Note: the PDK is modified. The flow below ran on IHP SG13G2 with a modified .lib file, in which the cells' delays, pin capacitances and power were randomly rescaled. The results are therefore not those of the original IHP SG13G2. The other PDK files (.lef, .gds, wire RC) are unchanged.

===== src/rtl/mlp_pkg.sv =====
// Shared constants, FSM state type and job payload for the sequenced 4-4-2 MLP.
package mlp_pkg;

  localparam int unsigned N_IN   = 4;
  localparam int unsigned N_HID  = 4;
  localparam int unsigned N_OUT  = 2;
  localparam int unsigned DATA_W = 5;
  localparam int unsigned HID_W  = 12;
  localparam int unsigned OUT_W  = 17;

  localparam int unsigned X_BITS  = N_IN * DATA_W;
  localparam int unsigned W1_BITS = N_IN * N_HID * DATA_W;
  localparam int unsigned W2_BITS = N_HID * N_OUT * DATA_W;

  localparam int unsigned N_STEP = N_IN * N_HID + N_HID * N_OUT;
  localparam int unsigned STEP_W = $clog2(N_STEP);

  localparam logic [STEP_W-1:0] STEP_L1_LAST = STEP_W'(N_IN * N_HID - 1);
  localparam logic [STEP_W-1:0] STEP_OUT0    = STEP_W'(N_IN * N_HID + N_HID - 1);
  localparam logic [STEP_W-1:0] STEP_LAST    = STEP_W'(N_STEP - 1);

  typedef enum logic [1:0] {
    IDLE = 2'd0,
    L1   = 2'd1,
    L2   = 2'd2
  } state_e;

  typedef struct packed {
    logic [W2_BITS-1:0] w2;
    logic [W1_BITS-1:0] w1;
    logic [X_BITS-1:0]  x;
  } job_t;

endpackage


===== src/rtl/mlp_seq_ctrl_if.sv =====
// Job / result bundle between a job source and the sequenced MLP.
interface mlp_seq_ctrl_if;
  import mlp_pkg::*;

  logic                           in_ready;
  logic [X_BITS-1:0]              x_in;
  logic [W1_BITS-1:0]             w1_in;
  logic [W2_BITS-1:0]             w2_in;
  logic                           busy;
  logic signed [OUT_W-1:0]        out0;
  logic signed [OUT_W-1:0]        out1;
  logic                           out0_ready;
  logic                           out1_ready;

  modport master (
    output in_ready, x_in, w1_in, w2_in,
    input  busy, out0, out1, out0_ready, out1_ready
  );

  modport slave (
    input  in_ready, x_in, w1_in, w2_in,
    output busy, out0, out1, out0_ready, out1_ready
  );

endinterface


===== src/rtl/mlp_mac.sv =====
// Shared signed multiply-accumulate; sum_c exposes acc+product so a final step can store it.
module mlp_mac
  import mlp_pkg::*;
(
  input  logic                    clk,
  input  logic                    rst,
  input  logic                    clr,
  input  logic                    en,
  input  logic signed [HID_W-1:0] a,
  input  logic signed [DATA_W-1:0] b,
  output logic signed [OUT_W-1:0] sum_c
);

  logic signed [OUT_W-1:0] acc_q;
  logic signed [OUT_W-1:0] prod_c;

  // Operand ranges keep the full product inside OUT_W.
  assign prod_c = OUT_W'(a) * OUT_W'(b);
  assign sum_c  = acc_q + prod_c;

  always_ff @(posedge clk or posedge rst) begin
    if (rst) begin
      acc_q <= '0;
    end else if (clr) begin
      acc_q <= '0;
    end else if (en) begin
      acc_q <= sum_c;
    end
  end

endmodule


===== src/rtl/mlp_seq_ctrl.sv =====
// Sequenced 4-4-2 MLP: one MAC time-shared over 16 hidden + 8 output products per job.
// Optional MLP_SEQ_RELU_EN clamps negative hidden neurons to zero before storage.
module mlp_seq_ctrl
  import mlp_pkg::*;
(
  input  logic          clk,
  input  logic          rst,
  mlp_seq_ctrl_if.slave bus
);

  state_e               state_q, state_d;
  logic [STEP_W-1:0]    step_q;
  job_t                 job_q;
  logic signed [HID_W-1:0] hidden_q [N_HID];

  logic                 busy_q, out0_ready_q, out1_ready_q;
  logic signed [OUT_W-1:0] out0_q, out1_q;

  logic load_c, mac_en_c, mac_clr_c, hid_we_c, out0_we_c, out1_we_c;

  logic signed [DATA_W-1:0] x_sel_c, w1_sel_c, w2_sel_c, mac_b_c;
  logic signed [HID_W-1:0]  mac_a_c, hid_raw_c, hid_val_c;
  logic signed [OUT_W-1:0]  mac_sum_c;

  // State register
  always_ff @(posedge clk or posedge rst) begin
    if (rst) state_q <= IDLE;
    else     state_q <= state_d;
  end

  // Next-state logic
  always_comb begin
    state_d = state_q;
    unique case (state_q)
      IDLE:    if (bus.in_ready)           state_d = L1;
      L1:      if (step_q == STEP_L1_LAST) state_d = L2;
      L2:      if (step_q == STEP_LAST)    state_d = IDLE;
      default:                             state_d = IDLE;
    endcase
  end

  // Control strobes; a group of four products ends on step[1:0]==3
  always_comb begin
    load_c    = 1'b0;
    mac_en_c  = 1'b0;
    mac_clr_c = 1'b0;
    hid_we_c  = 1'b0;
    out0_we_c = 1'b0;
    out1_we_c = 1'b0;
    unique case (state_q)
      IDLE: begin
        load_c    = bus.in_ready;
        mac_clr_c = bus.in_ready;
      end
      L1: begin
        mac_en_c  = 1'b1;
        mac_clr_c = (step_q[1:0] == 2'd3);
        hid_we_c  = (step_q[1:0] == 2'd3);
      end
      L2: begin
        mac_en_c  = 1'b1;
        mac_clr_c = (step_q[1:0] == 2'd3);
        out0_we_c = (step_q == STEP_OUT0);
        out1_we_c = (step_q == STEP_LAST);
      end
      default: ;
    endcase
  end

  // Operand select: in L1 step=4j+i walks w1 slots directly; in L2 step-16=4k+j walks w2
  always_comb begin
    x_sel_c  = job_q.x[32'(step_q[1:0]) * DATA_W +: DATA_W];
    w1_sel_c = job_q.w1[32'(step_q[3:0]) * DATA_W +: DATA_W];
    w2_sel_c = job_q.w2[32'(step_q[2:0]) * DATA_W +: DATA_W];
    if (state_q == L2) begin
      mac_a_c = hidden_q[step_q[1:0]];
      mac_b_c = w2_sel_c;
    end else begin
      mac_a_c = HID_W'(x_sel_c);
      mac_b_c = w1_sel_c;
    end
  end

  mlp_mac u_mac (
    .clk   (clk),
    .rst   (rst),
    .clr   (mac_clr_c),
    .en    (mac_en_c),
    .a     (mac_a_c),
    .b     (mac_b_c),
    .sum_c (mac_sum_c)
  );

  // Hidden neuron value to store; truncation is lossless for all 5-bit operands
  always_comb begin
    hid_raw_c = HID_W'(mac_sum_c);
`ifdef MLP_SEQ_RELU_EN
    hid_val_c = hid_raw_c[HID_W-1] ? '0 : hid_raw_c;
`else
    hid_val_c = hid_raw_c;
`endif
  end

  // Step counter and job/hidden storage
  always_ff @(posedge clk or posedge rst) begin
    if (rst) begin
      step_q <= '0;
      job_q  <= '0;
      for (int n = 0; n < int'(N_HID); n++) hidden_q[n] <= '0;
    end else begin
      if (load_c) begin
        step_q <= '0;
        job_q  <= {bus.w2_in, bus.w1_in, bus.x_in};
      end else if (state_q != IDLE) begin
        step_q <= (step_q == STEP_LAST) ? '0 : step_q + STEP_W'(1);
      end
      if (hid_we_c) hidden_q[step_q[3:2]] <= hid_val_c;
    end
  end

  // Result registers; out0/out1 hold their value across a new accept
  always_ff @(posedge clk or posedge rst) begin
    if (rst) begin
      busy_q       <= 1'b0;
      out0_ready_q <= 1'b0;
      out1_ready_q <= 1'b0;
      out0_q       <= '0;
      out1_q       <= '0;
    end else begin
      if (load_c) begin
        busy_q       <= 1'b1;
        out0_ready_q <= 1'b0;
        out1_ready_q <= 1'b0;
      end
      if (out0_we_c) begin
        out0_q       <= mac_sum_c;
        out0_ready_q <= 1'b1;
      end
      if (out1_we_c) begin
        out1_q       <= mac_sum_c;
        out1_ready_q <= 1'b1;
        busy_q       <= 1'b0;
      end
    end
  end

  assign bus.busy       = busy_q;
  assign bus.out0       = out0_q;
  assign bus.out1       = out1_q;
  assign bus.out0_ready = out0_ready_q;
  assign bus.out1_ready = out1_ready_q;

endmodule


===== src/flat_wrapper.sv =====
// flat-port wrapper written by rule: the top's interface ports become plain ports
module mlp_seq_ctrl_flat import mlp_pkg::*;
  (clk, rst, bus_in_ready, bus_x_in, bus_w1_in, bus_w2_in, bus_busy, bus_out0, bus_out1, bus_out0_ready, bus_out1_ready);
  mlp_seq_ctrl_if bus_i ();
  input  logic clk;
  input  logic rst;
  input wire logic [$bits(bus_i.in_ready)-1:0] bus_in_ready;
  input wire logic [$bits(bus_i.x_in)-1:0] bus_x_in;
  input wire logic [$bits(bus_i.w1_in)-1:0] bus_w1_in;
  input wire logic [$bits(bus_i.w2_in)-1:0] bus_w2_in;
  output wire logic [$bits(bus_i.busy)-1:0] bus_busy;
  output wire logic [$bits(bus_i.out0)-1:0] bus_out0;
  output wire logic [$bits(bus_i.out1)-1:0] bus_out1;
  output wire logic [$bits(bus_i.out0_ready)-1:0] bus_out0_ready;
  output wire logic [$bits(bus_i.out1_ready)-1:0] bus_out1_ready;
  assign bus_i.in_ready = bus_in_ready;
  assign bus_i.x_in = bus_x_in;
  assign bus_i.w1_in = bus_w1_in;
  assign bus_i.w2_in = bus_w2_in;
  assign bus_busy = bus_i.busy;
  assign bus_out0 = bus_i.out0;
  assign bus_out1 = bus_i.out1;
  assign bus_out0_ready = bus_i.out0_ready;
  assign bus_out1_ready = bus_i.out1_ready;
  mlp_seq_ctrl u_core (.clk(clk), .rst(rst), .bus(bus_i));
endmodule

===== config.mk =====
export PLATFORM = ihp-sg13g2
export DESIGN_NAME = mlp_seq_ctrl_flat
export DESIGN_NICKNAME = d
export VERILOG_FILES = /design/src/rtl/mlp_pkg.sv /design/src/rtl/mlp_seq_ctrl_if.sv /design/src/rtl/mlp_mac.sv /design/src/rtl/mlp_seq_ctrl.sv /design/src/flat_wrapper.sv
export SDC_FILE = /design/constraint.sdc
export NUM_CORES = 1
export LEC_CHECK = 0
export BUFFER_PORTS_ARGS = -buffer_cell sg13g2_buf_1
export CORE_ASPECT_RATIO = 1.4
export CORE_MARGIN = 17
export CORE_UTILIZATION = 45
export CTS_CLUSTER_DIAMETER = 40
export CTS_CLUSTER_SIZE = 4
export DETAILED_ROUTE_END_ITERATION = 10
export GPL_TIMING_DRIVEN = 0
export LIB_FILES = /design/modified/sg13g2_stdcell_typ_1p20V_25C.lib
export PLACE_DENSITY = 0.76
export SLEW_MARGIN = 10
export SYNTH_ARGS = -nofsm -noshare
export SYNTH_HDL_FRONTEND = slang
export SYNTH_SLANG_ARGS = --single-unit

===== constraint.sdc =====
create_clock -name clk -period 14.4 [get_ports clk]
set_input_delay 0 -clock clk [delete_from_list [all_inputs] [get_ports clk]]
set_output_delay 0 -clock clk [all_outputs]
set_load 0.1 [all_outputs]

===== ihp-sg13g2_excerpts/config.mk =====
# Excerpt of ihp-sg13g2/config.mk
# A value set with ?= is a default, which the design's own settings replace.
export DONT_USE_CELLS += \
sg13g2_lgcp_1 \
sg13g2_sighold \
sg13g2_slgcp_1 \
sg13g2_dfrbp_2
export CORE_MARGIN ?= 17.5
export PLACE_DENSITY ?= 0.65
export MIN_ROUTING_LAYER    ?= Metal2
export MAX_ROUTING_LAYER    ?= Metal5

===== ihp-sg13g2_excerpts/tech.lef =====
# Excerpt of ihp-sg13g2/lef/sg13g2_tech.lef
LAYER Metal1
  TYPE ROUTING ;
  DIRECTION HORIZONTAL ;
  PITCH 0.42 ;
  WIDTH 0.16 ;
END Metal1
LAYER Metal2
  TYPE ROUTING ;
  DIRECTION VERTICAL ;
  PITCH 0.48 ;
  WIDTH 0.20 ;
END Metal2
LAYER Metal3
  TYPE ROUTING ;
  DIRECTION HORIZONTAL ;
  PITCH 0.42 ;
  WIDTH 0.20 ;
END Metal3
LAYER Metal4
  TYPE ROUTING ;
  DIRECTION VERTICAL ;
  PITCH 0.48 ;
  WIDTH 0.20 ;
END Metal4
LAYER Metal5
  TYPE ROUTING ;
  DIRECTION HORIZONTAL ;
  PITCH 0.42 ;
  WIDTH 0.20 ;
END Metal5
# Excerpt of ihp-sg13g2/lef/sg13g2_stdcell.lef
SITE CoreSite
  CLASS CORE ;
  SIZE 0.48 BY 3.78 ;
END CoreSite

===== ihp-sg13g2_excerpts/setRC.tcl =====
# Excerpt of ihp-sg13g2/setRC.tcl
# Resistance in kohm and capacitance in pF, per um of wire. Final timing uses extracted values instead.
set_layer_rc -layer Metal2 -resistance 2.53519E-03 -capacitance 1.69121E-04
set_layer_rc -layer Metal3 -resistance 1.54329E-03 -capacitance 1.82832E-04
set_layer_rc -layer Metal4 -resistance 6.31424E-04 -capacitance 1.66454E-04
set_layer_rc -layer Metal5 -resistance 6.84051E-04 -capacitance 8.57431E-05
set_wire_rc -signal -resistance 2.07259E-03 -capacitance 1.73072E-04
set_wire_rc -clock -resistance 2.48603E-03 -capacitance 1.44812E-04

===== ihp-sg13g2_excerpts/modified/cells.lib =====
/* modified .lib (not the original values) */
/* Excerpt of the modified library that the flow read. It holds, for a selection of cell families,
   the type with the most total area after synthesis of run 1. It also covers part of the worst
   setup path after synthesis of run 1. Some of that path's arcs have their delay table, with only
   the index points near the path's slews and loads. Where several tables fit an arc's edges, the
   slowest sets its delay; tables that set no delay on this path are left out. The other tables are
   samples, cut to their first index points. Everything else is left out. */
/* /design/modified/sg13g2_stdcell_typ_1p20V_25C.lib (modified) */
library (sg13g2_stdcell_typ_1p20V_25C) {
  delay_model : table_lookup;
  capacitive_load_unit (1,pf);
  leakage_power_unit : "1pW";
  time_unit : "1ns";
  voltage_unit : "1V";
  input_threshold_pct_fall : 50;
  input_threshold_pct_rise : 50;
  nom_voltage : 1.2;
  output_threshold_pct_fall : 50;
  output_threshold_pct_rise : 50;
  slew_lower_threshold_pct_fall : 20;
  slew_lower_threshold_pct_rise : 20;
  slew_upper_threshold_pct_fall : 80;
  slew_upper_threshold_pct_rise : 80;
  power_lut_template (POWER_7x7ds1) {
    variable_1 : input_transition_time;
    variable_2 : total_output_net_capacitance;
  }
  lu_table_template (TIMING_DELAY_7x7ds1) {
    variable_1 : input_net_transition;
    variable_2 : total_output_net_capacitance;
  }
  power_lut_template (passive_POWER_7x1ds1) {
    variable_1 : input_transition_time;
  }
  cell (sg13g2_a21o_1) {
    area : 12.7008;
    pin (X) {
      direction : "output";
      function : "((A1*A2)+B1)";
      timing () {
        related_pin : "A1";
        timing_sense : positive_unate;
        timing_type : combinational;
        when : "!B1";
        cell_fall (TIMING_DELAY_7x7ds1) {
          index_1 ("0.0186, 0.0966");
          index_2 ("0.001, 0.0234, 0.039");
          values ( \
            "0.0901907, 0.152557, 0.187551", \
            "0.119476, 0.182505, 0.217673" \
          );
        }
      }
    }
    pin (A1) {
      direction : "input";
      capacitance : 0.00220124;
    }
    pin (A2) {
      direction : "input";
      capacitance : 0.00227395;
    }
    pin (B1) {
      direction : "input";
      capacitance : 0.00213162;
    }
  }
  cell (sg13g2_a221oi_1) {
    area : 14.5152;
    cell_leakage_power : 116.813;
    pin (Y) {
      direction : "output";
      function : "!((A1*A2)+(B1*B2)+C1)";
    }
    pin (A1) {
      direction : "input";
      capacitance : 0.00240291;
    }
    pin (A2) {
      direction : "input";
      capacitance : 0.002432;
    }
    pin (B1) {
      direction : "input";
      capacitance : 0.00236887;
    }
    pin (B2) {
      direction : "input";
      capacitance : 0.00244668;
    }
    pin (C1) {
      direction : "input";
      capacitance : 0.00231328;
    }
  }
  cell (sg13g2_and3_1) {
    area : 12.7008;
    pin (X) {
      direction : "output";
      function : "(A*B*C)";
      timing () {
        related_pin : "C";
        timing_sense : positive_unate;
        timing_type : combinational;
        cell_fall (TIMING_DELAY_7x7ds1) {
          index_1 ("0.0186, 0.0966");
          index_2 ("0.001, 0.0234, 0.039");
          values ( \
            "0.0677423, 0.125252, 0.159904", \
            "0.105446, 0.16366, 0.198446" \
          );
        }
      }
    }
    pin (A) {
      direction : "input";
      capacitance : 0.00296679;
    }
    pin (B) {
      direction : "input";
      capacitance : 0.00294186;
    }
    pin (C) {
      direction : "input";
      capacitance : 0.0029513;
    }
  }
  cell (sg13g2_and4_1) {
    area : 14.5152;
    cell_leakage_power : 144.314;
    pin (X) {
      direction : "output";
      function : "(A*B*C*D)";
    }
    pin (A) {
      direction : "input";
      capacitance : 0.00277263;
    }
    pin (B) {
      direction : "input";
      capacitance : 0.00292007;
    }
    pin (C) {
      direction : "input";
      capacitance : 0.00291469;
    }
    pin (D) {
      direction : "input";
      capacitance : 0.00292401;
    }
  }
  cell (sg13g2_buf_1) {
    area : 7.2576;
    cell_leakage_power : 102.595;
    pin (X) {
      direction : "output";
      function : "A";
    }
    pin (A) {
      direction : "input";
      capacitance : 0.0027387;
    }
  }
  cell (sg13g2_buf_8) {
    area : 23.5872;
    pin (X) {
      direction : "output";
      function : "A";
      timing () {
        related_pin : "A";
        timing_sense : positive_unate;
        timing_type : combinational;
        cell_rise (TIMING_DELAY_7x7ds1) {
          index_1 ("0.0186, 0.0966");
          index_2 ("0.001, 0.1872");
          values ( \
            "0.0536356, 0.123563", \
            "0.0899314, 0.160987" \
          );
        }
      }
    }
    pin (A) {
      direction : "input";
      capacitance : 0.0103646;
    }
  }
  cell (sg13g2_dfrbpq_1) {
    area : 48.9888;
    cell_leakage_power : 377.782;
    pin (Q) {
      direction : "output";
      function : "IQ";
      timing () {
        related_pin : "CLK";
        timing_sense : non_unate;
        timing_type : rising_edge;
        cell_rise (TIMING_DELAY_7x7ds1) {
          index_1 ("0.0186, 0.0966, 0.174");
          index_2 ("0.001, 0.0234");
          values ( \
            "0.128176, 0.181676", \
            "0.158984, 0.212956", \
            "0.180033, 0.233905" \
          );
        }
      }
    }
    pin (CLK) {
      direction : "input";
      capacitance : 0.0025758;
      internal_power () {
        rise_power (passive_POWER_7x1ds1) {
          index_1 ("0.0186, 0.0966, 0.174");
          values ( \
            "0.00706995, 0.00682272, 0.00683962" \
          );
        }
      }
    }
    pin (D) {
      direction : "input";
      capacitance : 0.00132025;
    }
    pin (RESET_B) {
      direction : "input";
      capacitance : 0.00473059;
    }
    ff (IQ,IQN) {
      clear : "RESET_B'";
      clocked_on : "CLK";
      next_state : "D";
    }
  }
  cell (sg13g2_inv_1) {
    area : 5.4432;
    cell_leakage_power : 68.0435;
    pin (Y) {
      direction : "output";
      function : "!(A)";
      timing () {
        related_pin : "A";
        timing_sense : negative_unate;
        timing_type : combinational;
        cell_rise (TIMING_DELAY_7x7ds1) {
          index_1 ("0.0186, 0.0966");
          index_2 ("0.001, 0.0234, 0.039");
          values ( \
            "0.0308471, 0.127345, 0.192206", \
            "0.0597501, 0.191068, 0.258513" \
          );
        }
      }
    }
    pin (A) {
      direction : "input";
      capacitance : 0.00229396;
    }
  }
  cell (sg13g2_mux2_1) {
    area : 18.144;
    cell_leakage_power : 142.877;
    pin (X) {
      direction : "output";
      function : "(!S*A0)+(S*A1)";
      timing () {
        related_pin : "S";
        timing_sense : negative_unate;
        timing_type : combinational;
        when : "(A0 * !A1)";
        cell_fall (TIMING_DELAY_7x7ds1) {
          index_1 ("0.0186, 0.0966");
          index_2 ("0.001, 0.0234, 0.039");
          values ( \
            "0.124746, 0.184216, 0.21673", \
            "0.154793, 0.214197, 0.246821" \
          );
        }
      }
      internal_power () {
        related_pin : "S";
        rise_power (POWER_7x7ds1) {
          index_1 ("0.0186, 0.0966");
          index_2 ("0.001, 0.0234, 0.039");
          values ( \
            "0.00680758, 0.00709303, 0.00711365", \
            "0.00673907, 0.00701005, 0.00705385" \
          );
        }
      }
    }
    pin (A0) {
      direction : "input";
      capacitance : 0.00308641;
    }
    pin (A1) {
      direction : "input";
      capacitance : 0.00320192;
    }
    pin (S) {
      direction : "input";
      capacitance : 0.00560584;
    }
  }
  cell (sg13g2_nand2_1) {
    area : 7.2576;
    cell_leakage_power : 80.4331;
    pin (Y) {
      direction : "output";
      function : "!(A*B)";
      timing () {
        related_pin : "B";
        timing_sense : negative_unate;
        timing_type : combinational;
        cell_fall (TIMING_DELAY_7x7ds1) {
          index_1 ("0.0186, 0.0966, 0.174");
          index_2 ("0.001, 0.0234");
          values ( \
            "0.0469816, 0.171755", \
            "0.0799905, 0.22118", \
            "0.0991214, 0.263121" \
          );
        }
      }
    }
    pin (A) {
      direction : "input";
      capacitance : 0.00343426;
    }
    pin (B) {
      direction : "input";
      capacitance : 0.00354396;
    }
  }
  cell (sg13g2_nor2_1) {
    area : 7.2576;
    cell_leakage_power : 92.0451;
    pin (Y) {
      direction : "output";
      function : "!(A+B)";
    }
    pin (A) {
      direction : "input";
      capacitance : 0.00270621;
    }
    pin (B) {
      direction : "input";
      capacitance : 0.00259796;
    }
  }
  cell (sg13g2_nor4_1) {
    area : 10.8864;
    pin (Y) {
      direction : "output";
      function : "!(A+B+C+D)";
      timing () {
        related_pin : "C";
        timing_sense : negative_unate;
        timing_type : combinational;
        cell_rise (TIMING_DELAY_7x7ds1) {
          index_1 ("0.0186, 0.0966, 0.174");
          index_2 ("0.001, 0.0234");
          values ( \
            "0.0966551, 0.360903", \
            "0.12035, 0.386483", \
            "0.137162, 0.410719" \
          );
        }
      }
    }
    pin (A) {
      direction : "input";
      capacitance : 0.00265821;
    }
    pin (B) {
      direction : "input";
      capacitance : 0.00267267;
    }
    pin (C) {
      direction : "input";
      capacitance : 0.00264537;
    }
    pin (D) {
      direction : "input";
      capacitance : 0.00252101;
    }
  }
  cell (sg13g2_o21ai_1) {
    area : 9.072;
    cell_leakage_power : 112.71;
    pin (Y) {
      direction : "output";
      function : "!((A1+A2)*B1)";
      timing () {
        related_pin : "B1";
        timing_sense : negative_unate;
        timing_type : combinational;
        when : "(!A1 * A2)";
        cell_rise (TIMING_DELAY_7x7ds1) {
          index_1 ("0.0186, 0.0966");
          index_2 ("0.001, 0.0234");
          values ( \
            "0.0264734, 0.104902", \
            "0.0504919, 0.148729" \
          );
        }
      }
      internal_power () {
        related_pin : "B1";
        rise_power (POWER_7x7ds1) {
          index_1 ("0.0186, 0.0966, 0.174");
          index_2 ("0.001, 0.0234");
          values ( \
            "0.00126008, 0.0016422", \
            "0.00114597, 0.00146658", \
            "0.00125629, 0.00135895" \
          );
        }
      }
    }
    pin (A1) {
      direction : "input";
      capacitance : 0.00300068;
    }
    pin (A2) {
      direction : "input";
      capacitance : 0.00297313;
    }
    pin (B1) {
      direction : "input";
      capacitance : 0.00285657;
    }
  }
  cell (sg13g2_or2_1) {
    area : 9.072;
    cell_leakage_power : 95.3628;
    pin (X) {
      direction : "output";
      function : "(A+B)";
    }
    pin (A) {
      direction : "input";
      capacitance : 0.00222187;
    }
    pin (B) {
      direction : "input";
      capacitance : 0.00206741;
    }
  }
  cell (sg13g2_or3_1) {
    area : 12.7008;
    pin (X) {
      direction : "output";
      function : "(A+B+C)";
      timing () {
        related_pin : "C";
        timing_sense : positive_unate;
        timing_type : combinational;
        cell_rise (TIMING_DELAY_7x7ds1) {
          index_1 ("0.0186, 0.0966, 0.174, 0.3294");
          index_2 ("0.001, 0.0234");
          values ( \
            "0.0479395, 0.104144", \
            "0.0787501, 0.135718", \
            "0.098107, 0.156081", \
            "0.125359, 0.186311" \
          );
        }
      }
    }
    pin (A) {
      direction : "input";
      capacitance : 0.00233481;
    }
    pin (B) {
      direction : "input";
      capacitance : 0.00227487;
    }
    pin (C) {
      direction : "input";
      capacitance : 0.00216277;
    }
  }
  cell (sg13g2_xnor2_1) {
    area : 14.5152;
    cell_leakage_power : 159.709;
    pin (Y) {
      direction : "output";
      function : "!(A^B)";
    }
    pin (A) {
      direction : "input";
      capacitance : 0.00663371;
    }
    pin (B) {
      direction : "input";
      capacitance : 0.00600421;
    }
  }
  cell (sg13g2_xor2_1) {
    area : 14.5152;
    pin (X) {
      direction : "output";
      function : "(A^B)";
      timing () {
        related_pin : "B";
        timing_sense : positive_unate;
        timing_type : combinational;
        when : "!A";
        cell_rise (TIMING_DELAY_7x7ds1) {
          index_1 ("0.0966, 0.174");
          index_2 ("0.001, 0.0234, 0.039");
          values ( \
            "0.113608, 0.253415, 0.349311", \
            "0.136391, 0.276278, 0.372163" \
          );
        }
      }
    }
    pin (A) {
      direction : "input";
      capacitance : 0.00677942;
    }
    pin (B) {
      direction : "input";
      capacitance : 0.00606002;
    }
  }
}

# results with the modified .lib
# --- After elaboration in Yosys (flattened, before gate mapping) ---
# Cells that the tools add are included.
op_classes:
  n_addsub: 2
  n_mul: 4
  order_cmp: 3
  eq_ne: 9
  shift: 3
  mux: 28
  bitwise: 2
  n_reduce_logical: 9
op_table:
  columns: ["op", "count"]
  rows:
  - ["indexed part select 80 x 8 -> 5 bit", 1]
  - ["bitwise mux 48 bit", 1]
  - ["2-to-1 mux 12 bit", 4]
  - ["indexed part select 40 x 7 -> 5 bit", 1]
  - ["2-to-1 mux 17 bit", 2]
  - ["binary-select mux 12 bit (select 2 bit)", 1]
  - ["demux 12 bit (select 2 bit)", 1]
  - ["2-to-1 mux 5 bit", 4]
  - ["indexed part select 20 x 6 -> 5 bit", 1]
  - ["adder 17 bit", 1]
  - ["multiplier 12 x 5 -> 17 bit", 1]
  - ["equality test 5 bit, second input constant", 2]
  - ["2-to-1 mux 1 bit", 10]
  - ["nonzero test 2 bit", 5]
  - ["multiplier 4 x 3 -> 7 bit, second input constant", 1]
  - ["greater-or-equal comparator 3 bit, second input constant", 2]
  - ["multiplier 3 x 3 -> 6 bit, second input constant", 1]
  - ["2-to-1 mux 2 bit", 3]
  - ["NOT 2 -> 3 bit", 2]
  - ["one-hot mux 2 bit (3 select lines)", 1]
  - ["adder 5 x 1 -> 5 bit, second input constant", 1]
  - ["equality test 5 x 4 -> 1 bit, second input constant", 1]
  - ["multiplier 2 x 3 -> 5 bit, second input constant", 1]
  - ["equality test 2 bit, second input constant", 2]
  - ["9 further kinds", 10]
totals:
  reg_bits: 249
  in_bits: 143
  out_inout_bits: 37

# --- Logic depth before layout (Yosys ltp) ---
# Gate-level depths: netlist of run 1.
logic_depth:
  ltp_word: 9
  mapped_depth: 30
  ltp_nobuf: 19

# --- Cells and area by module ---
# From an unflattened synthesis of run 1, not the netlist that was laid out.
hier_totals:
  cells_unflattened: 1383
  hier_area_um2: 26964.9
modules_own_cells:
  columns: ["module", "n_inst", "cells_each", "area_each_um2", "seq_area_each_um2"]
  rows:
  - ["mlp_seq_ctrl", 1, 669, 19103.6, 11365.4]
  - ["mlp_mac", 1, 714, 7861.2, 832.8]

# --- Worst setup path after synthesis of run 1 ---
# OpenSTA, ideal clock, no wires.
synth_timing:
  path_kind: "reg-to-reg"
  startpoint: "register u_core.step_q[1]"
  endpoint: "register u_core.out0_q[16] (netlist: u_core.bus.out0[16])"
  setup_ps: 94
  arrival_time_ps: 3384
  path_slack_ps: 10922
  stages_incl_launch_ff: 28
  path_buffers: 8
  period_less_slack_ps: 3478
  cell_sequence: "dfrbpq_1 buf_8 buf_16 buf_8 mux2_1 mux4_1 buf_1 and3_1 o21ai_1 buf_4 xor2_1 xor2_1 xnor2_1 xnor2_1 mux2_1 a221oi_1 or3_1 buf_1 nand2_1 or4_1 a21o_1 buf_2 a21o_2 buf_8 nand3_1 nand3b_1 nor4_1 or3_1"
synth_via:
  elab_chain_len: 7
  word_cells_on_any_way: 16
synth_lines:
  columns: ["item", "line_no", "rtl"]
  rows:
  - ["start, declared", "mlp_seq_ctrl.sv:12", "logic [STEP_W-1:0] step_q;"]
  - ["start signal, assigned", "mlp_seq_ctrl.sv:115", "step_q <= (step_q == STEP_LAST) ? '0 : step_q + STEP_W'(1);"]
  - ["branches (longest 7 deep; another with multiplier 12 x 5 -> 17 bit)", null, null]
  - ["end signal, assigned", "mlp_seq_ctrl.sv:136", "out0_q <= mac_sum_c;"]
  - ["end, declared", "mlp_seq_ctrl.sv:17", "logic signed [OUT_W-1:0] out0_q, out1_q;"]
# Several ways; the timed one is not identified. The select of a mux whose other input is x is not followed.
# A chain may end at the register's enable or synchronous reset.

# --- Worst setup path after layout of run 1 ---
layout_timing:
  startpoint: "register u_core.step_q[1]"
  endpoint: "register u_core.u_mac.acc_q[10]"
layout_via:
  elab_chain_len: 9
  word_cells_on_any_way: 19
layout_lines:
  columns: ["item", "line_no", "rtl"]
  rows:
  - ["branches (longest 9 deep; another with multiplier 12 x 5 -> 17 bit)", null, null]
  - ["end signal, assigned", "mlp_mac.sv:27", "acc_q <= sum_c;"]
  - ["end, declared", "mlp_mac.sv:14", "logic signed [OUT_W-1:0] acc_q;"]
# Several ways; the timed one is not identified. The select of a mux whose other input is x is not followed.

# --- The excerpt's cells in the synthesized netlist of run 1 ---
synth_cell_usage:
  columns: ["cell", "count", "area_um2"]
  rows:
  - ["dfrbpq_1", 249, 12198.2]
  - ["mux2_1", 207, 3755.8]
  - ["o21ai_1", 162, 1469.7]
  - ["nand2_1", 179, 1299.1]
  - ["xnor2_1", 79, 1146.7]
  - ["buf_1", 129, 936.2]
  - ["a221oi_1", 40, 580.6]
  - ["a21o_1", 36, 457.2]
  - ["nor2_1", 60, 435.5]
  - ["xor2_1", 30, 435.5]
  - ["and4_1", 24, 348.4]
  - ["and3_1", 20, 254.0]
  - ["buf_8", 9, 212.3]
  - ["inv_1", 29, 157.9]
  - ["or2_1", 16, 145.2]
  - ["nor4_1", 13, 141.5]
  - ["or3_1", 9, 114.3]
  - ["types not in the excerpt (20)", 337, 4618.5]
  - ["all cells", 1628, 28706.5]

# --- Worst setup path after synthesis of run 1, arc by arc ---
# OpenSTA, ideal clock, no wires.
synth_path_start:
  path_kind: "reg-to-reg"
  launch_clk_at_ns: 0.0000
synth_path_arcs:
  columns: ["cell", "pins", "edges", "input_slew_ns", "fanout", "output_load_pF", "arc_delay_ns"]
  rows:
  - ["dfrbpq_1", "CLK -> Q", "rise -> rise", 0.0000, 1, 0.0105, 0.1436]
  - ["buf_8", "A -> X", "rise -> rise", 0.0441, 3, 0.0424, 0.0811]
  - ["buf_16", "A -> X", "rise -> rise", 0.0340, 10, 0.0772, 0.0754]
  - ["buf_8", "A -> X", "rise -> rise", 0.0323, 10, 0.0771, 0.0887]
  - ["mux2_1", "S -> X", "rise -> fall", 0.0496, 2, 0.0055, 0.1486]
  - ["mux4_1", "A3 -> X", "fall -> fall", 0.0381, 1, 0.0027, 0.1669]
  - ["buf_1", "A -> X", "fall -> fall", 0.0340, 8, 0.0235, 0.1102]
  - ["and3_1", "C -> X", "fall -> fall", 0.0769, 1, 0.0028, 0.1005]
  - ["o21ai_1", "B1 -> Y", "fall -> rise", 0.0226, 1, 0.0047, 0.0407]
  - ["buf_4", "A -> X", "rise -> rise", 0.1040, 5, 0.0185, 0.1248]
  - ["xor2_1", "A -> X", "rise -> rise", 0.0375, 2, 0.0122, 0.1578]
  - ["xor2_1", "B -> X", "rise -> rise", 0.1375, 5, 0.0186, 0.2358]
  - ["[4 not listed]", null, null, null, null, null, null]
  - ["or3_1", "C -> X", "rise -> rise", 0.1324, 1, 0.0028, 0.0923]
  - ["buf_1", "A -> X", "rise -> rise", 0.0228, 5, 0.0140, 0.0859]
  - ["nand2_1", "B -> Y", "rise -> fall", 0.0637, 2, 0.0081, 0.1088]
  - ["or4_1", "C -> X", "fall -> fall", 0.1049, 2, 0.0052, 0.1789]
  - ["a21o_1", "A1 -> X", "fall -> fall", 0.0419, 1, 0.0031, 0.1048]
  - ["buf_2", "A -> X", "fall -> fall", 0.0278, 3, 0.0083, 0.0721]
  - ["a21o_2", "A1 -> X", "fall -> fall", 0.0255, 1, 0.0102, 0.1315]
  - ["buf_8", "A -> X", "fall -> fall", 0.0406, 6, 0.0174, 0.0761]
  - ["nand3_1", "B -> Y", "fall -> rise", 0.0220, 1, 0.0037, 0.0514]
  - ["nand3b_1", "B -> Y", "rise -> fall", 0.0494, 2, 0.0053, 0.1241]
  - ["nor4_1", "C -> Y", "fall -> rise", 0.0983, 1, 0.0022, 0.1356]
  - ["or3_1", "C -> X", "rise -> rise", 0.1060, 1, 0.0013, 0.0819]
synth_path_end:
  arrival_time_ns: 3.3840
  required_ns: 14.3059
  path_slack_ns: 10.9219

# results with the modified .lib
==> results of run 1 <==
## worst min-delay path, delay by kind of cell
family   cells  cell delay (ns)
mux          1             0.07
buf+inv      2             0.39
## metal layers
metal / part of all wire, % / vias up / wire length, um
Metal5: 0.087 / - / 75
Metal1: - / 7105 / -
Metal3: 33 / 1253 / 28810
Metal4: 16 / 25 / 13860
Metal2: 50 / 7746 / 43600
## Yosys cell counts (2+ instances only)
cell type,instances
sg13g2_dfrbpq_1,249
sg13g2_mux2_1,207
sg13g2_nand2_1,179
sg13g2_o21ai_1,162
sg13g2_buf_1,129
sg13g2_xnor2_1,79
sg13g2_nor2_1,60
sg13g2_a21oi_1,53
sg13g2_mux4_1,42
sg13g2_a221oi_1,40
sg13g2_a21o_1,36
sg13g2_nor3_1,35
sg13g2_nand3_1,32
sg13g2_xor2_1,30
sg13g2_and2_1,29
sg13g2_inv_1,29
sg13g2_a22oi_1,25
sg13g2_buf_2,25
sg13g2_and4_1,24
sg13g2_buf_4,24
sg13g2_nand2b_1,22
sg13g2_and3_1,20
sg13g2_or2_1,16
sg13g2_nor4_1,13
sg13g2_nand3b_1,11
sg13g2_nand4_1,11
sg13g2_nor2b_1,10
sg13g2_buf_8,9
sg13g2_or3_1,9
sg13g2_or4_1,8
sg13g2_inv_2,2
sg13g2_nor2b_2,2
sg13g2_nor3_2,2
## state kept, by name, indices dropped and copies added (netlist names)
signal,count
u_core.bus.out0_ready,1
u_core.bus.out1,17
u_core.state_q,2
u_core.step_q,5
u_core.job_q,140
u_core.bus.out1_ready,1
u_core.bus.busy,1
u_core.u_mac.acc_q,17
u_core.hidden_q,48
u_core.bus.out0,17
## kinds of logic (layout without fill, tap and decap cells)
group / Yosys count / after routing / share of synthesized area (%)
simple gates: 484 / 484 / 15.13
flops: 249 / 249 / 42.49
buf+inv: 220 / 774 / 6.801
xor+xnor: 109 / 109 / 5.511
compound gates: 317 / 317 / 11.41
mux: 249 / 249 / 18.66
## metrics by stage
step	worst slack, ns	hold WS [ns]	instances	util, %	area (um^2)
after CTS	8.528	0.1084	2182	60.05	37730
after detailed placement	8.613	0.1714	1933	49.21	30920
after global placement	6.556	0.1695	1807	47.75	30010
after global routing	8.097	0.09391	2182	60.05	37730
final	8.583	0.1861	2182	60.05	37730
after floorplan	8.545	0.09987	1628	-	28710
## final cells by class
cell class              instances  area [um^2]  area share, %
plain buffers                 188         1769          4.688
clock buffers                 108         4509          11.95
multi-input cells            1159        14560          38.58
flip-flops and latches        249        12200          32.33
inverters                      32        183.3         0.4857
repair buffers                446         4516          11.97
## worst paths after layout
check | startpoint | slack (ns) | cells past startpoint | end
max | u_core.step_q[1] | 8.58 | 30 | u_core.u_mac.acc_q[10]
min | bus_x_in[15] | 0.19 | 3 | u_core.job_q[15]
max reg2reg | u_core.step_q[1] | 8.58 | 30 | u_core.u_mac.acc_q[10]
min reg2reg | u_core.hidden_q[33] | 0.26 | 2 | u_core.hidden_q[33]
max in group asynchronous | rst | 12.95 | 8 | u_core.job_q[42]
min in group asynchronous | rst | 0.23 | 3 | u_core.job_q[100]
==> results_tabular.tex, run 1 <==
\begin{tabular}{lr}
\hline
Metric & Value \\
\hline
\multicolumn{2}{l}{\textbf{Die}} \\
Width of the chip & 247.5 um \\
Starting Density & 45.69\% \\
Site row count & 78 \\
Area enclosed by the die boundary & 82,370 um\^{}2 \\
Number of I/O pins & 180 \\
Vertical die dimension & 332.9 um \\
Number of well taps & 0 \\
Placeable Area & 62,840 um\^{}2 \\
\multicolumn{2}{l}{\textbf{Cells and area}} \\
Antenna fix cells & 0 \\
Synthesis-to-finish area growth & 31.44\% \\
Commonest non-fill, non-tap cell in the layout & sg13g2\_buf\_1 \\
Fill cell instance count of the final layout & 2,935 \\
Share of layout cells above drive strength 1 & 7.745\% \\
Commonest non-fill, non-tap cells in the layout & sg13g2\_buf\_1 (441), sg13g2\_dfrbpq\_1 (249), sg13g2\_mux2\_1 (207) \\
Post-layout net count & 2,302 \\
\multicolumn{2}{l}{\textbf{Timing}} \\
Minimum period implied by the final worst setup slack & 5.817 ns \\
Worst clock skew & 0.03121 ns \\
Peak clock frequency supported by timing & 171.9 MHz \\
Setup violation total in the final timing report & 0 \\
Max-Slew Margin vs Limit & 71.29\% \\
Number of max-slew violations in the final report & 0 \\
Period utilisation layout & 40.39\% \\
RSZ-0062 raised after global routing & false \\
Pins over their fanout limit & 1 \\
Sum of negative setup slack & 0 ns \\
Transition at the pin with the smallest max-transition slack & 0.7198 ns \\
Final hold violation count & 0 \\
\multicolumn{2}{l}{\textbf{Worst hold path}} \\
Class of the tightest hold or removal check & in2reg \\
\multicolumn{2}{l}{\textbf{Setup path}} \\
CP required & 14.61 ns \\
Crit Path Max Fanout & 8 \\
Arrival time worst endpoint & 6.03 ns \\
CP most frequent cell & sg13g2\_buf\_1 \\
Worst Setup Start Kind & flop \\
Cell at the slowest stage of the critical path & sg13g2\_xnor2\_1 \\
Kind of end point of the critical path & flop \\
Type of the setup path with the least slack & reg2reg \\
Maximum cell stage delay along the critical path & 0.47 ns \\
Worst path bufs/invs & 12 \\
Largest delay contributor family on the critical path & buffers and inverters \\
\multicolumn{2}{l}{\textbf{GRT}} \\
GR Overflow Total & 0 \\
Most utilized layer in the global route result & Metal2 \\
Largest net degree at the start of global routing & 17 \\
Metal3 GRT Util & 15.59\% \\
Antenna violations before repair & 0 \\
Metal2 demand-to-capacity share in global routing & 37.05\% \\
Total routing resource utilization after global routing & 13.63\% \\
Via count of the first global-routing pass & 15,270 \\
First-pass GRT wire length & 125,100 um \\
Metal4 global-route usage & 4.679\% \\
\multicolumn{2}{l}{\textbf{Clocking}} \\
Clock slew at reported path FFs & 0.02 ns \\
Number of resized instances in the post-cts repair step & 0 \\
TritonCTS Sinks & 249 \\
Number of buffers created by CTS & 83 \\
Deepest level of the CTS H-tree & 4 \\
Post-CTS Hold Fix Bufs & 141 \\
Clock latency of the later-clocked register in the worst-skew pair & 0.34 ns \\
Maximum root-to-sink buffer count & 3 \\
Clock tree root buffer cell & sg13g2\_buf\_16 \\
Post-CTS setup buffers & 0 \\
TritonCTS clock tree & built \\
\multicolumn{2}{l}{\textbf{Logic synthesis}} \\
Net count of the mapped netlist & 1,771 \\
Post-synthesis sequential area ratio & 42.49\% \\
Flops \& latches, synth & 249 \\
Number of warning messages in the yosys log & 1 \\
Combined area of all synthesized cells & 28,710 um\^{}2 \\
Synth top area share & 42.49\% \\
Synth area leaders & sg13g2\_dfrbpq\_1 (42\%), sg13g2\_mux2\_1 (13\%), sg13g2\_mux4\_1 (5.6\%) \\
Predominant post-synthesis flop cell & sg13g2\_dfrbpq\_1 \\
Post-Synthesis Mean Instance Area & 17.63 um\^{}2 \\
Cell type with the largest total area after synthesis & sg13g2\_dfrbpq\_1 \\
Count of different cell masters after synthesis & 37 \\
Cells after Synth & 1,628 \\
\multicolumn{2}{l}{\textbf{Route}} \\
Final routed wirelength across all metal layers & 86,350 um \\
Average wire per cell in the routed design & 39.57 um \\
Total vias in the final route & 16,130 \\
DRT antenna net count & 0 \\
DRC violations left & 0 \\
Vias/cell & 7.392 \\
Detailed-routing iteration count for the pre-antenna-repair pass & 5 \\
Initial DRC Count & 1,656 \\
\multicolumn{2}{l}{\textbf{Placed design}} \\
Sum of net half-perimeters after detailed placement & 56,280 um \\
Count of input and output buffers & 179 \\
Routability-driven placement congestion ratio & 0.5662 \\
\multicolumn{2}{l}{\textbf{Run status}} \\
Violations in the final reports & max-fanout violations \\
Run status & finished, violations left \\
\multicolumn{2}{l}{\textbf{Flow run}} \\
Total of max-cap violations & 0 \\
\hline
\end{tabular}
Power of run 1 is not shown: default switching activity piles up to over one toggle a cycle in this logic, so the estimate is an artifact.
==> run 2: changes to the inputs <==
==> constraint.sdc (replaced) <==
create_clock -name clk -period 5.7 [get_ports clk]
set_input_delay 0 -clock clk [delete_from_list [all_inputs] [get_ports clk]]
set_output_delay 0 -clock clk [all_outputs]
set_load 0.1 [all_outputs]
# results with the modified .lib
==> results_tabular.tex, run 2 (synthesized netlist as in run 1, its figures left out) <==
\begin{tabular}{lr}
\hline
Metric & Value \\
\hline
\multicolumn{2}{l}{\textbf{Timing}} \\
Worst clock skew & 0.01942 ns (was 0.03121 ns) \\
Peak clock frequency supported by timing & 184.8 MHz (was 171.9 MHz) \\
Setup WS post-layout & 0.2894 ns (was 8.583 ns) \\
RSZ-0062 raised after global routing & false (unchanged) \\
Final hold violation count & 0 (unchanged) \\
Max-Slew Margin vs Limit & 70.19\% (was 71.29\%) \\
Setup violation total in the final timing report & 0 (unchanged) \\
Number of max-slew violations in the final report & 0 (unchanged) \\
Transition at the pin with the smallest max-transition slack & 0.7474 ns (was 0.7198 ns) \\
Minimum period implied by the final worst setup slack & 5.411 ns (was 5.817 ns) \\
Period utilisation layout & 94.92\% (was 40.39\%) \\
Pins over their fanout limit & 1 (unchanged) \\
\multicolumn{2}{l}{\textbf{Cells and area}} \\
Commonest non-fill, non-tap cells in the layout & sg13g2\_buf\_1 (433), sg13g2\_dfrbpq\_1 (249), sg13g2\_mux2\_1 (207) (was sg13g2\_buf\_1 (441), sg13g2\_dfrbpq\_1 (249), sg13g2\_mux2\_1 (207)) \\
Share of layout cells above drive strength 1 & 8.077\% (was 7.745\%) \\
Commonest non-fill, non-tap cell in the layout & sg13g2\_buf\_1 (unchanged) \\
Fill cell instance count of the final layout & 2,934 (was 2,935) \\
Post-layout net count & 2,303 (was 2,302) \\
Most flop-heavy register & u\_core.job\_q (unchanged) \\
Flip-flop count of the largest register, all copies and words added & 140 (unchanged) \\
Largest registers in the final layout & u\_core.job\_q x140, u\_core.hidden\_q x48 (unchanged) \\
Antenna fix cells & 0 (unchanged) \\
Synthesis-to-finish area growth & 31.48\% (was 31.44\%) \\
\multicolumn{2}{l}{\textbf{Clocking}} \\
Clock slew at reported path FFs & 0.02 ns (about the same) \\
Clock tree root buffer cell & sg13g2\_buf\_16 (unchanged) \\
Number of buffers created by CTS & 82 (was 83) \\
Deepest level of the CTS H-tree & 4 (unchanged) \\
TritonCTS Sinks & 249 (unchanged) \\
Maximum root-to-sink buffer count & 3 (unchanged) \\
Clock latency of the later-clocked register in the worst-skew pair & 0.33 ns (was 0.34 ns) \\
TritonCTS clock tree & built (unchanged) \\
\multicolumn{2}{l}{\textbf{Route}} \\
Vias/cell & 7.384 (was 7.392) \\
Final routed wirelength across all metal layers & 85,260 um (was 86,350 um) \\
DRT antenna net count & 0 (unchanged) \\
Average wire per cell in the routed design & 39.13 um (was 39.57 um) \\
Total vias in the final route & 16,090 (was 16,130) \\
DRC violations left & 0 (unchanged) \\
Initial DRC Count & 1,698 (was 1,656) \\
Detailed-routing iteration count for the pre-antenna-repair pass & 5 (unchanged) \\
\multicolumn{2}{l}{\textbf{Setup path}} \\
Cell count along the critical path & 33 (was 30) \\
Arrival time worst endpoint & 5.65 ns (was 6.03 ns) \\
CP required & 5.94 ns (was 14.61 ns) \\
Crit Path Max Fanout & 8 (unchanged) \\
Worst Setup Start Kind & flop (unchanged) \\
Setup slack, reg-to-reg & 0.29 ns (was 8.58 ns) \\
End of the worst register-to-register path & u\_core.bus.out1[16] (was u\_core.u\_mac.acc\_q[10]) \\
Cell at the slowest stage of the critical path & sg13g2\_nor4\_1 (was sg13g2\_xnor2\_1) \\
Length in cells of the worst reg-to-reg path & 33 (was 30) \\
Worst path bufs/invs & 14 (was 12) \\
Largest delay contributor family on the critical path & buffers and inverters (unchanged) \\
Critical register-to-register path startpoint & u\_core.step\_q[1] (unchanged) \\
Type of the setup path with the least slack & reg2reg (unchanged) \\
Maximum cell stage delay along the critical path & 0.30 ns (was 0.47 ns) \\
Kind of end point of the critical path & flop (unchanged) \\
\multicolumn{2}{l}{\textbf{Die}} \\
Area enclosed by the die boundary & 82,370 um\^{}2 (unchanged) \\
Vertical die dimension & 332.9 um (unchanged) \\
Site row count & 78 (unchanged) \\
Width of the chip & 247.5 um (unchanged) \\
Number of well taps & 0 (unchanged) \\
Starting Density & 45.69\% (unchanged) \\
Placeable Area & 62,840 um\^{}2 (unchanged) \\
Number of I/O pins & 180 (unchanged) \\
\multicolumn{2}{l}{\textbf{GRT}} \\
Via count of the first global-routing pass & 15,210 (was 15,270) \\
Largest net degree at the start of global routing & 17 (unchanged) \\
Total routing resource utilization after global routing & 13.45\% (was 13.63\%) \\
Antenna violations before repair & 1 (was 0) \\
First-pass GRT wire length & 124,400 um (was 125,100 um) \\
GR Overflow Total & 0 (unchanged) \\
\multicolumn{2}{l}{\textbf{Worst hold path}} \\
Class of the tightest hold or removal check & in2async (was in2reg) \\
\multicolumn{2}{l}{\textbf{Placed design}} \\
Count of input and output buffers & 179 (unchanged) \\
Pre-CTS WS & -0.1700 ns (was 8.613 ns) \\
Routability-driven placement congestion ratio & 0.5584 (was 0.5662) \\
Sum of net half-perimeters after detailed placement & 56,570 um (was 56,280 um) \\
\multicolumn{2}{l}{\textbf{Run status}} \\
Violations in the final reports & max-fanout violations (unchanged) \\
Run status & finished, violations left (unchanged) \\
\multicolumn{2}{l}{\textbf{Flow run}} \\
Total of max-cap violations & 0 (unchanged) \\
\hline
\end{tabular}
==> run 2: cell types whose count changed in the layout (fill, tap and decap cells not counted), sizes merged <==
cell	delta
buf	-3
==> run 2: stage by stage <==
step | TNS, ns | std cells | hold WS [ns] | cell area, um^2 | util (%)
2_1_floorplan | 0 | 1628 | 0.09987 | 28710 | -
3_3_place_gp | 0 | 1807 | 0.1700 | 30010 | 47.76
3_5_place_dp | -1.264 | 1934 | 0.1714 | 30930 | 49.22
4_1_cts | 0 | 2179 | 0.1049 | 37740 | 60.06
5_1_grt | 0 | 2179 | 0.1201 | 37750 | 60.07
6_report | 0 | 2179 | 0.1774 | 37750 | 60.07
==> run 2: routing by layer <==
| layer | track usage (%) | wire [um] | up-vias |
|---|---|---|---|
| Metal1 | - | - | 7105 |
| Metal2 | 36.56 | 43140 | 7752 |
| Metal3 | 15.87 | 29120 | 1211 |
| Metal4 | 4.002 | 12840 | 21 |
| Metal5 | 0 | 144 | - |
==> run 2: worst register-to-register path, delay by kind of cell, from the launching register on <==
family	cells	stage delay (ns)
AO/OA/AOI/OAI	7	0.86
XOR/XNOR	1	0.26
buffers and inverters	14	2.12
flip-flops	1	0.17
multiplexers	2	0.35
AND/OR/NAND/NOR	9	1.59
==> run 2: area by class of cell <==
cell class                 instances  area, um^2  area share, %
timing repair buffer             448        4552          12.06
buffer                           188        1769          4.687
multi-input combinational       1159       14560          38.58
sequential                       249       12200          32.32
clock buffer                     103        4480          11.87
inverter                          32       185.1         0.4903
==> run 2: how the worst max path moves through the flow <==
stage	start	end	slack, ns
2_1_floorplan	u_core.step_q[1]	u_core.bus.out0[16]	2.22
3_3_place_gp	u_core.step_q[0]	u_core.u_mac.acc_q[10]	1.21
3_5_place_dp	u_core.step_q[1]	u_core.u_mac.acc_q[10]	-0.17
4_1_cts	u_core.step_q[1]	u_core.bus.out1[16]	0.03
5_1_grt	u_core.step_q[1]	u_core.bus.out1[16]	0.01
6_report	u_core.step_q[1]	u_core.bus.out1[16]	0.29
==> run 2: what timing repair did <==
action                     CTS  global route
hold endpoints to repair   142             0
hold buffers               141             0
setup endpoints to repair   14            40
setup buffers                1             0
resized for setup            1             3
pin swaps                    1             0
Power of run 2 is left out for the same reason.
==> run 3: changes to the inputs <==
--- a/config.mk
+++ b/config.mk
@@ -5,9 +5,10 @@
 export SDC_FILE = /design/constraint.sdc
 export NUM_CORES = 1
 export LEC_CHECK = 0
+export ABC_CLOCK_PERIOD_IN_PS = 5900
 export BUFFER_PORTS_ARGS = -buffer_cell sg13g2_buf_1
 export CORE_ASPECT_RATIO = 1.4
-export CORE_MARGIN = 17
+export CORE_MARGIN = 20
 export CORE_UTILIZATION = 45
 export CTS_CLUSTER_DIAMETER = 40
 export CTS_CLUSTER_SIZE = 4
==> constraint.sdc (replaced) <==
create_clock -name clk -period 5.9 [get_ports clk]
set_input_delay 0 -clock clk [delete_from_list [all_inputs] [get_ports clk]]
set_output_delay 0 -clock clk [all_outputs]
set_load 0.1 [all_outputs]
# results with the modified .lib
==> results_tabular.tex, run 3 (synthesized netlist as in run 1, its figures left out) <==
\begin{tabular}{lr}
\hline
Metric & Value \\
\hline
\multicolumn{2}{l}{\textbf{Cells and area}} \\
Fraction of the core area covered by cells at the end of the flow & 60.05\% (was 60.07\%) \\
Flip-flop count of the largest register, all copies and words added & 140 (unchanged) \\
Most flop-heavy register & u\_core.job\_q (unchanged) \\
Fill cell instance count of the final layout & 2,876 (was 2,934) \\
Share of layout cells above drive strength 1 & 7.894\% (was 8.077\%) \\
Total area of multi-input combinational cells & 14,560 um\^{}2 (unchanged) \\
Commonest non-fill, non-tap cells in the layout & sg13g2\_buf\_1 (436), sg13g2\_dfrbpq\_1 (249), sg13g2\_mux2\_1 (207) (was sg13g2\_buf\_1 (433), sg13g2\_dfrbpq\_1 (249), sg13g2\_mux2\_1 (207)) \\
Commonest non-fill, non-tap cell in the layout & sg13g2\_buf\_1 (unchanged) \\
Synthesis-to-finish area growth & 31.44\% (was 31.48\%) \\
Largest registers in the final layout & u\_core.job\_q x140, u\_core.hidden\_q x48 (unchanged) \\
Antenna fix cells & 0 (unchanged) \\
Post-layout net count & 2,302 (was 2,303) \\
Register Area & 12,200 um\^{}2 (unchanged) \\
\multicolumn{2}{l}{\textbf{Setup path}} \\
Worst Setup Start Kind & flop (unchanged) \\
Arrival time worst endpoint & 5.84 ns (was 5.65 ns) \\
Kind of end point of the critical path & flop (unchanged) \\
Length in cells of the worst reg-to-reg path & 33 (unchanged) \\
Crit Path Max Fanout & 8 (unchanged) \\
Setup slack, reg-to-reg & 0.30 ns (was 0.29 ns) \\
Cell count along the critical path & 33 (unchanged) \\
Worst path bufs/invs & 15 (was 14) \\
CP required & 6.14 ns (was 5.94 ns) \\
CP most frequent cell & sg13g2\_buf\_1 \\
Maximum cell stage delay along the critical path & 0.42 ns (was 0.30 ns) \\
Type of the setup path with the least slack & reg2reg (unchanged) \\
Largest delay contributor family on the critical path & buffers and inverters (unchanged) \\
Critical Path Sink & u\_core.bus.out0[16] (was u\_core.bus.out1[16]) \\
End of the worst register-to-register path & u\_core.bus.out0[16] (was u\_core.bus.out1[16]) \\
Cell at the slowest stage of the critical path & sg13g2\_xnor2\_1 (was sg13g2\_nor4\_1) \\
Critical register-to-register path startpoint & u\_core.step\_q[1] (unchanged) \\
CP Launch Point & u\_core.step\_q[1] (unchanged) \\
\multicolumn{2}{l}{\textbf{Timing}} \\
Setup violation total in the final timing report & 0 (unchanged) \\
Final hold violation count & 0 (unchanged) \\
Max-Slew Margin vs Limit & 73.32\% (was 70.19\%) \\
Number of max-slew violations in the final report & 0 (unchanged) \\
Sum of negative setup slack & 0 ns (unchanged) \\
Period utilisation layout & 94.94\% (was 94.92\%) \\
Setup WS post-layout & 0.2988 ns (was 0.2894 ns) \\
Peak clock frequency supported by timing & 178.5 MHz (was 184.8 MHz) \\
Minimum period implied by the final worst setup slack & 5.601 ns (was 5.411 ns) \\
Worst clock skew & 0.03053 ns (was 0.01942 ns) \\
Pins over their fanout limit & 1 (unchanged) \\
RSZ-0062 raised after global routing & false (unchanged) \\
Transition at the pin with the smallest max-transition slack & 0.6690 ns (was 0.7474 ns) \\
\multicolumn{2}{l}{\textbf{Die}} \\
Vertical die dimension & 338.9 um (was 332.9 um) \\
Site row count & 78 (unchanged) \\
Number of well taps & 0 (unchanged) \\
Starting Density & 45.69\% (unchanged) \\
Width of the chip & 253.5 um (was 247.5 um) \\
Number of I/O pins & 180 (unchanged) \\
Area enclosed by the die boundary & 85,890 um\^{}2 (was 82,370 um\^{}2) \\
Placeable Area & 62,840 um\^{}2 (unchanged) \\
\multicolumn{2}{l}{\textbf{Route}} \\
Final routed wirelength across all metal layers & 85,860 um (was 85,260 um) \\
Average wire per cell in the routed design & 39.40 um (was 39.13 um) \\
Total vias in the final route & 16,010 (was 16,090) \\
Detailed-routing iteration count for the pre-antenna-repair pass & 5 (unchanged) \\
DRC violations left & 0 (unchanged) \\
DRT antenna net count & 0 (unchanged) \\
Initial DRC Count & 1,674 (was 1,698) \\
Vias/cell & 7.346 (was 7.384) \\
\multicolumn{2}{l}{\textbf{GRT}} \\
Via count of the first global-routing pass & 15,050 (was 15,210) \\
Largest net degree at the start of global routing & 17 (unchanged) \\
GR Overflow Total & 0 (unchanged) \\
First-pass GRT wire length & 123,600 um (was 124,400 um) \\
Antenna violations before repair & 0 (was 1) \\
Total routing resource utilization after global routing & 12.85\% (was 13.45\%) \\
\multicolumn{2}{l}{\textbf{Run status}} \\
Run status & finished, violations left (unchanged) \\
Violations in the final reports & max-fanout violations (unchanged) \\
\multicolumn{2}{l}{\textbf{Placed design}} \\
Count of input and output buffers & 179 (unchanged) \\
Pre-CTS WS & 0.03326 ns (was -0.1700 ns) \\
Sum of net half-perimeters after detailed placement & 56,980 um (was 56,570 um) \\
Routability-driven placement congestion ratio & 0.5627 (was 0.5584) \\
\multicolumn{2}{l}{\textbf{Flow run}} \\
Total of max-cap violations & 0 (unchanged) \\
\multicolumn{2}{l}{\textbf{Clocking}} \\
Number of buffers created by CTS & 82 (unchanged) \\
Deepest level of the CTS H-tree & 4 (unchanged) \\
Maximum root-to-sink buffer count & 3 (unchanged) \\
TritonCTS clock tree & built (unchanged) \\
Clock slew at reported path FFs & 0.02 ns (about the same) \\
Clock latency of the later-clocked register in the worst-skew pair & 0.34 ns (was 0.33 ns) \\
Clock tree root buffer cell & sg13g2\_buf\_16 (unchanged) \\
TritonCTS Sinks & 249 (unchanged) \\
\multicolumn{2}{l}{\textbf{Worst hold path}} \\
Class of the tightest hold or removal check & in2reg (was in2async) \\
\hline
\end{tabular}
run 3: worst min path at each step:
| stage | start | end | slack, ns | depth (start not counted) |
|---|---|---|---|---|
| after floorplan | bus_in_ready | u_core.state_q[0] | 0.1 | 2 |
| after global placement | bus_w1_in[32] | u_core.job_q[52] | 0.17 | 2 |
| after detailed placement | bus_w1_in[3] | u_core.job_q[23] | 0.17 | 2 |
| after CTS | bus_w1_in[61] | u_core.job_q[81] | 0.12 | 3 |
| after global routing | bus_x_in[15] | u_core.job_q[15] | 0.09 | 3 |
| final | bus_w1_in[26] | u_core.job_q[46] | 0.20 | 3 |
run 3: timing repair:
action,in CTS,in global routing
hold buffers,141,0
pin swaps,1,1
setup endpoints to repair,1,22
setup buffers,0,1
gates resized for setup,0,2
hold endpoints to repair,142,0
run 3: tightest hold or removal path, cell delays in order:
cell,delay (ns)
sg13g2_dlygate4sd3_1,0.33
sg13g2_buf_1,0.07
sg13g2_mux2_1,0.08
run 3: layout make-up:
| cell class | count | area share, % |
|---|---|---|
| Buffer | 188 | 4.688 |
| Sequential cell | 249 | 32.33 |
| Timing Repair Buffer | 447 | 12.04 |
| Multi-Input combinational cell | 1159 | 38.59 |
| Inverter | 32 | 0.4857 |
| Clock buffer | 104 | 11.87 |
run 3: per-stage QoR:
step           cell area [um^2]  hold WS, ns  instances
2_1_floorplan             28710      0.09987       1628
3_3_place_gp              30010       0.1700       1807
3_5_place_dp              30920       0.1711       1933
4_1_cts                   37700       0.1194       2178
5_1_grt                   37730      0.08918       2179
6_report                  37730       0.1990       2179
run 3: layer usage:
layer | track usage (%) | up-vias | wire length [um]
Metal1 | - | 7125 | -
Metal2 | 34.92 | 7709 | 44400
Metal3 | 14.85 | 1148 | 28860
Metal4 | 4.325 | 24 | 12460
Metal5 | 0 | - | 138
Power of run 3 is left out for the same reason.
